## src/rtl/bitstream_reader.sv

```systemverilog
// bitstream_reader: MSB-first bit extraction from a packed 32-bit word stream.
// A 64-bit left-aligned shift buffer holds unread bits (bit 63 is the next
// bit). Fields of 1..32 bits are returned right-aligned, one cycle after
// acceptance. Flush drops bits up to the next byte boundary. An illegal
// request size latches a sticky error that blocks reads until sync_clr.
// Optional feature macro: BITSTREAM_READER_POS_EN enables the bit_pos counter;
// without it bit_pos is tied to zero.
module bitstream_reader (
  input  logic        clock,
  input  logic        reset_n,
  input  logic        sync_clr,
  input  logic        in_valid,
  input  logic [31:0] in_data,
  output logic        in_ready,
  input  logic        rd_req,
  input  logic [5:0]  rd_size,
  output logic        rd_ready,
  output logic        rd_valid,
  output logic [31:0] rd_val,
  input  logic        flush,
  output logic [6:0]  fill,
  output logic        err,
  output logic [31:0] bit_pos
);

  typedef enum logic {
    ST_OK  = 1'b0,
    ST_ERR = 1'b1
  } state_t;

  state_t      state;
  state_t      state_next;
  logic [63:0] shift_buf;
  logic [63:0] buf_next;
  logic [6:0]  consumed;
  logic [6:0]  fill_after;
  logic [6:0]  fill_next;
  logic [31:0] rd_field;
  logic        rd_req_legal;
  logic        load;
  logic        rd_accept;

  assign rd_req_legal = (rd_size != 6'd0) && (rd_size <= 6'd32);
  assign err          = (state == ST_ERR);
  assign in_ready     = (fill <= 7'd32) && !sync_clr;
  assign rd_ready     = rd_req_legal && (fill >= {1'b0, rd_size}) &&
                        !flush && !sync_clr && !err;
  assign load         = in_valid && in_ready;
  assign rd_accept    = rd_req && rd_ready;

  // Top rd_size bits of the buffer, right-aligned; only used when legal.
  assign rd_field = shift_buf[63:32] >> (6'd32 - rd_size);

  // Bits consumed this cycle and the resulting buffer/fill after any load.
  // NOTE: every always_comb output gets a default first so no path leaves it
  // unassigned, which would otherwise infer a latch.
  always_comb begin
    consumed = 7'd0;
    if (flush) begin
      // Words are 32-bit aligned, so fill mod 8 is the distance to a byte edge.
      consumed = {4'd0, fill[2:0]};
    end else if (rd_accept) begin
      consumed = {1'b0, rd_size};
    end
    fill_after = fill - consumed;
    // Bits below the fill level are always zero, so the new word can be ORed
    // in directly behind the remaining unread bits.
    buf_next = shift_buf << consumed;
    if (load) begin
      buf_next = buf_next | ({in_data, 32'd0} >> fill_after);
    end
    fill_next = load ? (fill_after + 7'd32) : fill_after;
  end

  // Error FSM next state: sticky until sync_clr, which has top priority.
  always_comb begin
    state_next = state;
    if (sync_clr) begin
      state_next = ST_OK;
    end else if (rd_req && !rd_req_legal) begin
      state_next = ST_ERR;
    end
  end

  // Error FSM state register.
  // NOTE: sequential state uses non-blocking assignments so every register
  // samples pre-edge values regardless of block evaluation order.
  always_ff @(posedge clock or negedge reset_n) begin
    if (!reset_n) begin
      state <= ST_OK;
    end else begin
      state <= state_next;
    end
  end

  // Shift buffer and fill level; the buffer is reset because unread-bit
  // zeroing below the fill level is relied on by the load merge.
  always_ff @(posedge clock or negedge reset_n) begin
    if (!reset_n) begin
      shift_buf <= 64'd0;
      fill      <= 7'd0;
    end else if (sync_clr) begin
      shift_buf <= 64'd0;
      fill      <= 7'd0;
    end else begin
      shift_buf <= buf_next;
      fill      <= fill_next;
    end
  end

  // Read result: one-cycle valid pulse; the value holds until the next accept.
  always_ff @(posedge clock or negedge reset_n) begin
    if (!reset_n) begin
      rd_valid <= 1'b0;
      rd_val   <= 32'd0;
    end else begin
      rd_valid <= rd_accept;
      if (rd_accept) begin
        rd_val <= rd_field;
      end
    end
  end

`ifdef BITSTREAM_READER_POS_EN
  // Stream position: all consumed bits, flushed bits included; wraps at 2^32.
  always_ff @(posedge clock or negedge reset_n) begin
    if (!reset_n) begin
      bit_pos <= 32'd0;
    end else if (sync_clr) begin
      bit_pos <= 32'd0;
    end else begin
      bit_pos <= bit_pos + {25'd0, consumed};
    end
  end
`else
  assign bit_pos = 32'd0;
`endif

endmodule

```

## config.mk

```make
export PLATFORM = asap7
export DESIGN_NAME = bitstream_reader
export DESIGN_NICKNAME = d
export VERILOG_FILES = /design/src/rtl/bitstream_reader.sv
export SDC_FILE = /design/constraint.sdc
export NUM_CORES = 1
export LEC_CHECK = 0
export BUFFER_PORTS_ARGS = -buffer_cell BUFx2_ASAP7_75t_R
export CAP_MARGIN = 20
export CELL_PAD_IN_SITES_DETAIL_PLACEMENT = 0
export CELL_PAD_IN_SITES_GLOBAL_PLACEMENT = 2
export CORE_UTILIZATION = 35
export CORNER = BC
export CTS_CLUSTER_DIAMETER = 50
export DETAILED_ROUTE_END_ITERATION = 8
export MAX_ROUTING_LAYER = M5
export PLACE_DENSITY = 0.72
export SYNTH_ARGS = -nofsm -noshare
export SYNTH_HDL_FRONTEND = slang
export SYNTH_SLANG_ARGS = --single-unit
```

## constraint.sdc

```tcl
# times in ps, capacitances in fF
create_clock -name clock -period 850 [get_ports clock]
set_input_delay 0 -clock clock [delete_from_list [all_inputs] [get_ports clock]]
set_output_delay 0 -clock clock [all_outputs]
set_load 2 [all_outputs]
```

==> reports/results.ini, run 1 <==
[sta]
tightest_slew_ps=265
rsz0062_at_grt=no
fin_hold_ws_ps=6.14
fin_crit_ps=663
min_period_over_period_pct=78.0
setup-tns-final_ps=0
slew_headroom_pct=17.1
skew_ps=4.93
setup_viol=0
hold_viol=0
slew_violations=0
fmaxAchievable_ghz=1.51

[logic_synthesis]
synth_comb_area_leader=compound AO/OA/AOI/OAI gates
synthXorXnorAreaFrac_pct=0.836
syn_inst=1994
syn-cell-area_um2=230
ys_top_cells_by_area=DFFASRHQNx1 (17%), OA211x2 (10%), AO21x1 (8.0%), BUFx2 (7.0%), OA21x2 (6.1%)
synth-main-ff-cell=DFFASRHQNx1
syn_area_per_cell_um2=0.115
ys_seq_area_share_pct=17.3
synth_area_leader_cell=DFFASRHQNx1
async_flop_share_pct=100
synth_fa_ha_area_share_pct=0.146
synth_warnings=1
synth_seq_cells=105
synth_compound_area_share_pct=47.2
synth_cell_type_count=48
synthSimpleGateAreaFrac_pct=25.3
synth.top_cell.area_share_pct=17.3

[clock_network]
ctsHtreeMaxLevel=3
root_buffer=BUFx8
cts_setup_buffers=0
cts.repair.resized=0
clockBufferDepth=2
ctsHoldBuffers=10
path_clk_slew_ps=20
clock-sinks=105
clkLatencyLatePin_ps=48
cts_buffers=9
cts_tree=done

[setup_path]
crit_buf_inv=3
arrival_ps=706
end_kind=flop
rrSetupSlack_ps=187
slowest_delay_ps=91
cp_common_cell=OA21x2
cp_max_fo=68
cp_data_required_time_ps=893
worstSetupPathType=flop to flop
path_cells=OA211x2 > AOI211x1 > OA21x2 > BUFx3 > AND3x1 > FAx1 > BUFx3 > INVx1 > OA211x2 > OA21x2 > AO21x1 > AND2x2 > AO21x1 > AO32x1 > OA21x2
crit_slowest_cell=INVx1
cpLargestDelayFamily=compound AO/OA/AOI/OAI gates
start_kind=flop

[detailed_routing]
drt_pass1_iterations=5
drt_iter0_drc=801
vias=21205
wl_mm=8.18
wl_per_cell_um=3.62
viasPerCell=9.38
detail-route-antenna-nets=0
drcViolationCount=0

[power]
peakVddDrop_v=0.00125
clock_power_share_pct=21.8
p_seq_share_pct=29.0
p_per_area_mw_per_mm2=2840
switchingPower_uw=283
switching_share_pct=41.9
internal_power_uw=393
p_comb_share_pct=49.3
power_leakage_uw=0.151

[min_path]
hp-class=primary input to flop

[die]
die_w_um=27.6
start_util_pct=35.4
dieHeight_um=27.6
core_um2=650
io_pins=119
num_rows=94
dieArea_um2=764

[finish]
nets=2065
fin_util_pct=36.6
diodes=0
drive_gt1_share_pct=40.9
final_cell_area_um2=238
area_growth_syn_to_layout_pct=3.22

[placed_design]
place_area_um2=234
dp_hpwl_mm=6.05
port-buffer-count=86
gp_congestion=0.705

[flow_run]
drv_cap=0

[global_route]
grt_start_max_net_pins=96
grt_use_total_pct=16.1
first_global_vias=17824
grt_pass1_wl_mm=11.6
grt_overflow_total=0

[outcome]
status=completed

==> power groups by stage <==
stage | registers [uW] | logic [uW] | clock network [uW]
floorplan | 190 | 272 | 0
global placement | 200 | 328 | 0
detailed placement | 200 | 327 | 0
CTS | 196 | 329 | 149
global route | 198 | 344 | 154
finish | 196 | 333 | 147
==> sequential cells by signal, summed over array words and instances, names as in the netlist <==
name / count
fill: 7
rd_val: 32
rd_valid: 1
shift_buf: 64
err: 1
==> cell type report <==
type	count	area, um2
repair buffers	118	9.21
well taps	236	6.88
clock inverters	6	1.39
inverters	76	3.35
clock buffers	10	1.81
fillers	3388	412
tie cells	137	5.99
flip-flops and latches	105	39.8
multi-input cells	1573	169
==> metal layers <==
metal / track usage [%] / up-vias / wire length [um]
M7: - / - / 0
M6: - / 0 / 0
M5: 2.25 / 0 / 200
M4: 3.25 / 164 / 952
M3: 25.0 / 1772 / 4030
M2: 29.6 / 11843 / 2990
M1: - / 7426 / -
==> cells by family after synthesis <==
logic type | after synthesis
simple gates | 646
buf+inv | 314
fa+ha+maj | 2
compound gates | 913
xor+xnor | 12
flops | 105
other cells | 2
==> placed cells by master (no fill, tap or decap), types with 4 or more instances in the layout <==
master       count
AND4x1          31
TIELOx1         32
TIEHIx1        105
AO211x2         29
OR2x2          118
OA211x2        205
AOI21x1         49
BUFx8            9
OA22x2          13
BUFx2           96
XNOR2x2          9
AO21x1         210
OAI22x1         36
AO31x2           4
AND2x2         152
BUFx3           18
AOI211x1        14
OA31x2           4
NOR3x1           4
AO221x1         92
AO32x1          45
AOI22x1          9
AO33x2           5
NAND2x1        123
DFFASRHQNx1    105
OA21x2         138
OR3x1           67
OAI21x1         17
AND3x1          80
INVx1           74
NOR2x1          34
OR4x1           26
AO22x1          36
==> path summary, 6_finish.rpt <==
path                       cells after the start       start            end
setup / recovery                              15     fill[1]  shift_buf[15]
hold / removal                                 5  rd_size[3]     rd_val[23]
setup reg to reg                              15     fill[1]  shift_buf[15]
hold reg to reg                                1  rd_val[31]     rd_val[31]
max in group asynchronous                      5     reset_n  shift_buf[18]
min in group asynchronous                      5     reset_n     rd_val[27]
==> worst reg2reg max path: cells and delay by family (launching register included) <==
| family | cells | stage delay (ps) |
|---|---|---|
| AOI/OAI and AO/OA | 9 | 252 |
| adders and majority gates | 1 | 54 |
| buffers and inverters | 3 | 201 |
| DFF | 1 | 64 |
| and+or+nand+nor | 2 | 88 |
==> Yosys cell counts, types with 29 or more instances <==
library cell and number:
AND2x2 152, AND3x1 80, AND4x1 31, AO211x2 29, AO21x1 211, AO221x1 92
AO22x1 36, AO32x1 45, AOI21x1 49, BUFx2 220, DFFASRHQNx1 105, INVx1 75
NAND2x1 124, NOR2x1 34, OA211x2 205, OA21x2 138, OAI22x1 36, OR2x2 118
OR3x1 67
==> through the flow <==
| stage | total power, uW | instances | worst slack [ps] |
|---|---|---|---|
| final | 676 | 2261 | 187 |
| after global routing | 696 | 2261 | 168 |
| after CTS | 674 | 2261 | 204 |
| after detailed placement | 527 | 2235 | 187 |
| after global placement | 528 | 2234 | 181 |
| after floorplan | 462 | 2129 | 357 |
No activity file was read; power rests on OpenSTA's default activity.
==> inputs of run 2 (changes only) <==
clock period = 661 ps   (was 850 ps; I/O delays follow)
==> run 2 against run 1 <==
  * Global-route usage barely moved
  * Critical endpoint is now shift_buf[29]
  * Final cell count rose by 0.49%
  * Critical path type unchanged
  * Critical path depth stayed put
  * Core utilization increased by 0.15 points
  * Combinational power up 29%
  * Count of clock-buffer cells in the layout grew 2
  * Hold slack got worse by 0.15 ps
  * Setup slack got worse by 71 ps
  * Die area stayed put
  * Via count up 0.81%
  * Largest power group unchanged
==> reports/results.ini, run 2 (same netlist as run 1, synthesis figures left out) <==
[outcome]
status=completed

[placed_design]
place_inst=2246  ; +0.49%
port-buffer-count=86  ; unchanged
gp_congestion=0.728  ; +3.2%
dp_slack_ps=110  ; -76.5 ps
dp_hpwl_mm=6.15  ; +1.6%

[power]
p_comb_share_pct=49.5  ; +0.2 points
p_per_area_mw_per_mm2=3640  ; +28%
clock_power_share_pct=21.4  ; -0.4 points
switching_share_pct=41.1  ; -0.72 points
peakVddDrop_v=0.00144  ; +15%
internal_power_uw=510  ; +30%
p_seq_share_pct=29.1  ; about the same
power_leakage_uw=0.152  ; +0.72%
switchingPower_uw=357  ; +26%

[detailed_routing]
detail-route-antenna-nets=0  ; unchanged
vias=21376  ; +0.81%
drt_pass1_iterations=5  ; unchanged
wl_mm=8.20  ; +0.26%
drt_iter0_drc=963  ; +20%
drcViolationCount=0  ; unchanged
viasPerCell=9.41  ; +0.32%
wl_per_cell_um=3.61  ; -0.23%

[finish]
layout_commonest_cell=AO21x1
reg_top3=shift_buf (64), rd_val (32), fill (7)
largest_reg_flops=64  ; unchanged
nets=2076  ; +0.53%
area_growth_syn_to_layout_pct=3.63
final_cell_mix=AO21x1 (210), OA211x2 (205), AND2x2 (152)
diodes=0  ; unchanged
stdcell_count=2272  ; +0.49%
n_fill_cell=3368  ; -0.59%
top_register=shift_buf
seq_area_um2=39.8  ; unchanged
drive_gt1_share_pct=41.2  ; +0.32 points
fin_util_pct=36.7  ; +0.15 points
multi_input_area_um2=169  ; unchanged

[clock_network]
ctsHtreeMaxLevel=3  ; unchanged
ctsHoldBuffers=10  ; unchanged
clockBufferDepth=2  ; unchanged
cts_tree=done
clkLatencyLatePin_ps=48  ; about the same
clock-sinks=105  ; unchanged
cts_buffers=9  ; unchanged
path_clk_slew_ps=19  ; about the same
cts.repair.resized=0  ; unchanged
root_buffer=BUFx8
cts_setup_buffers=0  ; unchanged

[setup_path]
cp_data_required_time_ps=703  ; -190 ps
slowest_delay_ps=63  ; -28 ps
cp_common_cell=OA211x2
arrival_ps=586  ; -120 ps
rrSetupSlack_ps=117  ; -71 ps
ff2ff_path_depth=15  ; unchanged
cp_max_fo=45  ; -34%
timing.rr.start=fill[1]
path_cells=OA211x2 > AOI211x1 > OA21x2 > AOI21x1 > INVx2 > FAx1 > INVx1 > AOI211x1 > AO211x2 > OA211x2 > AO21x1 > OR2x2 > OA211x2 > AO21x1 > AO221x1
end_kind=flop
crit_slowest_cell=DFFASRHQNx1
rr_endpoint=shift_buf[29]
worstSetupPathType=flop to flop
start_kind=flop

[die]
core_um2=650  ; unchanged
dieArea_um2=764  ; unchanged
start_util_pct=35.4  ; unchanged
io_pins=119  ; unchanged
die_w_um=27.6  ; unchanged
num_rows=94  ; unchanged
dieHeight_um=27.6  ; unchanged

[sta]
slew_violations=0  ; unchanged
fmaxAchievable_ghz=1.84  ; +22%
tightest_slew_ps=272  ; +6.89 ps
hold_viol=0  ; unchanged
fin_crit_ps=544  ; -118 ps
slew_headroom_pct=14.9  ; -2.2 points
setup-tns-final_ps=0  ; unchanged
rsz0062_at_grt=no
skew_ps=4.71  ; -0.223 ps
setup_viol=0  ; unchanged
min_period_over_period_pct=82.3  ; +4.4 points
setup_ws_ps=117  ; -70.6 ps

[min_path]
hp-class=primary input to flop
min_path_cells=5  ; unchanged
min-delay-start=rd_size[3]
hold_path_end=rd_val[23]

[global_route]
grt_start_max_net_pins=96  ; unchanged
grt_overflow_total=0  ; unchanged
grt_use_total_pct=16.1  ; -0.038 points
first_global_vias=17832  ; +0.045%
grt_pass1_wl_mm=11.6  ; -0.28%

[flow_run]
drv_cap=0  ; unchanged

-- run 2: how the worst max path moves through the flow --
stage | startpoint | slack (ps) | cells after the start | end
CTS | fill[1] | 117 | 15 | shift_buf[29]
floorplan | fill[1] | 168 | 20 | shift_buf[47]
finish | fill[1] | 117 | 15 | shift_buf[29]
global route | fill[1] | 95 | 15 | shift_buf[29]
detailed placement | rd_size[0] | 110 | 15 | shift_buf[29]
global placement | rd_size[0] | 115 | 15 | shift_buf[29]
-- run 2: routing by layer --
metal  vias up  track usage [%]  wire (um)
M3        1904             25.0       4020
M7           -                -          0
M4         160             2.96        953
M6           0                -          0
M2       11864             29.6       3020
M5           0             2.39        216
M1        7448                -          -
-- run 2: layout make-up --
type | instances | area share (%)
multi-input combinational | 1573 | 70.9
sequential | 105 | 16.7
timing repair buffer | 129 | 4.27
tap | 236 | 2.88
tie | 137 | 2.51
inverter | 76 | 1.41
clock buffer | 12 | 0.862
clock inverter | 4 | 0.471
-- run 2: critical path: cells and delay by family, from the launching register on --
family / cells / cell delay [ps]
compound gates: 11 / 327
buf+inv: 2 / 62
fa+ha+maj: 1 / 45
flops: 1 / 63
simple gates: 1 / 20
-- run 2: through the flow --
step           power (uW)  cell area, um2  hold WS (ps)
3_5_place_dp          679             235          21.4
3_3_place_gp          679             235          22.3
5_1_grt               891             239          4.01
2_1_floorplan         594             236         -16.9
6_report              867             239          5.99
4_1_cts               864             239          1.63
-- run 2: power by group through the flow --
stage,clock [uW],combinational (uW),sequential [uW]
after detailed placement,0,422,257
after CTS,187,425,252
final,186,429,252
after floorplan,0,349,245
after global routing,194,443,254
after global placement,0,423,257
==> inputs of run 3 (changes only) <==
PLACE_DENSITY = 0.74   (was 0.72)
clock period = 470 ps   (was 661 ps; I/O delays follow)
==> run 3 against run 2 <==
  * Sequential power grew 40%
  * Critical path depth is the same
  * Via count grew 1.6%
  * Highest routed layer unchanged
==> reports/results.ini, run 3 (same netlist as run 1, synthesis figures left out) <==
[power]
power_leakage_uw=0.157  ; +2.9%
peakVddDrop_v=0.00201  ; +40%
p_total_uw=1210  ; +39%
p_per_area_mw_per_mm2=5000  ; +37%

[setup_path]
arrival_ps=497  ; -89 ps
start_kind=flop
timing.rr.start=fill[2]
cp_max_fo=23  ; -49%
ff2ff_path_depth=15  ; unchanged
rrSetupSlack_ps=17  ; -100 ps
end_kind=flop
rr_endpoint=shift_buf[33]
worstSetupPathType=flop to flop
cp_data_required_time_ps=514  ; -189 ps

[clock_network]
cts_tree=done
clockBufferDepth=2  ; unchanged
ctsHtreeMaxLevel=3  ; unchanged
clkLatencyLatePin_ps=48  ; about the same
clock-sinks=105  ; unchanged
root_buffer=BUFx8
path_clk_slew_ps=20  ; +2 ps
cts_buffers=9  ; unchanged

[detailed_routing]
wl_mm=8.15  ; -0.66%
wl_per_cell_um=3.55  ; -1.8%
viasPerCell=9.45  ; +0.49%
drt_iter0_drc=709  ; -26%
detail-route-antenna-nets=0  ; unchanged
vias=21727  ; +1.6%
drcViolationCount=0  ; unchanged
drt_pass1_iterations=5  ; unchanged

[sta]
fmaxAchievable_ghz=2.21  ; +20%
min_period_over_period_pct=96.4  ; +14 points
rsz0062_at_grt=no
setup-tns-final_ps=0  ; unchanged
skew_ps=5.00  ; +0.295 ps
tightest_slew_ps=248  ; -24.2 ps
slew_headroom_pct=22.5  ; +7.6 points
setup_viol=0  ; unchanged
slew_violations=0  ; unchanged
setup_ws_ps=17.0  ; -99.7 ps
fin_crit_ps=453  ; -91.3 ps
hold_viol=0  ; unchanged

[outcome]
status=completed

[global_route]
grt_pass1_wl_mm=11.6  ; -0.19%
grt_use_total_pct=16.0  ; -0.10 points
first_global_vias=17990  ; +0.89%
grt_overflow_total=0  ; unchanged
grt_start_max_net_pins=69  ; -28%

[placed_design]
dp_hpwl_mm=6.16  ; +0.10%
port-buffer-count=86  ; unchanged
dp_slack_ps=24.4  ; -85.8 ps
gp_congestion=0.718  ; -1.4%

[finish]
drive_gt1_share_pct=41.9  ; +0.74 points
reg_top3=shift_buf (64), rd_val (32), fill (7)
area_growth_syn_to_layout_pct=4.76
nets=2102  ; +1.3%
diodes=0  ; unchanged
final_cell_mix=AO21x1 (210), OA211x2 (205), AND2x2 (152)
top_register=shift_buf
n_fill_cell=3343  ; -0.74%
layout_commonest_cell=AO21x1
largest_reg_flops=64  ; unchanged

[die]
io_pins=119  ; unchanged
core_um2=650  ; unchanged
num_rows=94  ; unchanged
die_w_um=27.6  ; unchanged
start_util_pct=35.4  ; unchanged
dieArea_um2=764  ; unchanged
dieHeight_um=27.6  ; unchanged

[min_path]
hp-class=primary input to flop
min_path_cells=4  ; -1
min-delay-start=in_data[0]
hold_path_end=shift_buf[1]

[flow_run]
drv_cap=0  ; unchanged

## run 3: cell types whose count changed in the layout (fill, tap and decap cells not counted)
cell	delta
BUFx12	-1
BUFx2	+1
BUFx3	+13
BUFx6f	+13
CKINVDCx6p67	-1
INVx4	+2
INVx5	-1
## run 3: worst max-delay path: stages (launching register included)
cell,delay (ps)
DFFASRHQNx1,57
OA211x2,31
AOI211x1,18
OA21x2,26
AND3x1,35
FAx1,33
INVx1,18
AOI211x1,16
AO211x2,44
BUFx3,32
OR2x2,20
AND3x1,14
OR3x1,26
OA211x2,28
AO21x1,18
AO32x1,23
## run 3: repair_timing
item	in CTS	in global routing
hold buffers	10	0
setup buffers	0	0
gates resized for setup	0	0
hold endpoints to repair	51	0
## run 3: final cells by class
type | instances | area [um2] | share of cell area [%]
clock buffer | 12 | 1.90 | 0.786
multi-input combinational | 1573 | 169 | 70.2
timing repair buffer | 155 | 13.2 | 5.48
clock inverter | 4 | 0.846 | 0.351
inverter | 76 | 3.35 | 1.39
tie | 137 | 5.99 | 2.48
tap | 236 | 6.88 | 2.85
sequential | 105 | 39.8 | 16.5
## run 3: per-layer routing
layer,track usage [%],wire length (um),vias up
M1,-,-,7500
M3,25.0,4020,1773
M6,-,0,0
M4,2.98,898,172
M5,2.20,193,0
M2,29.3,3040,12282
M7,-,0,-
## run 3: power by group
part	leakage, uW	switching [uW]	internal (uW)
clock	0.00195	135	109
combinational	0.143	312	296
sequential	0.0115	51.7	302
total	0.157	498	707
## run 3: worst max path at each step
| stage | from | endpoint | slack (ps) |
|---|---|---|---|
| 3_5_place_dp | fill[2] | shift_buf[33] | 24 |
| 3_3_place_gp | fill[2] | shift_buf[33] | 31 |
| 2_1_floorplan | fill[1] | shift_buf[0] | 0.5 |
| 5_1_grt | fill[2] | shift_buf[33] | 5 |
| 6_report | fill[2] | shift_buf[33] | 17 |
| 4_1_cts | fill[2] | shift_buf[33] | 21 |
## run 3: metrics by stage
step / instance area [um2] / hold WS, ps / std cells / util (%)
2_1_floorplan: 237 / -16.9 / 2129 / -
3_3_place_gp: 238 / 31.0 / 2272 / 36.6
3_5_place_dp: 238 / 31.1 / 2272 / 36.6
4_1_cts: 241 / 3.21 / 2298 / 37.1
5_1_grt: 241 / 6.89 / 2298 / 37.1
6_report: 241 / 4.42 / 2298 / 37.1
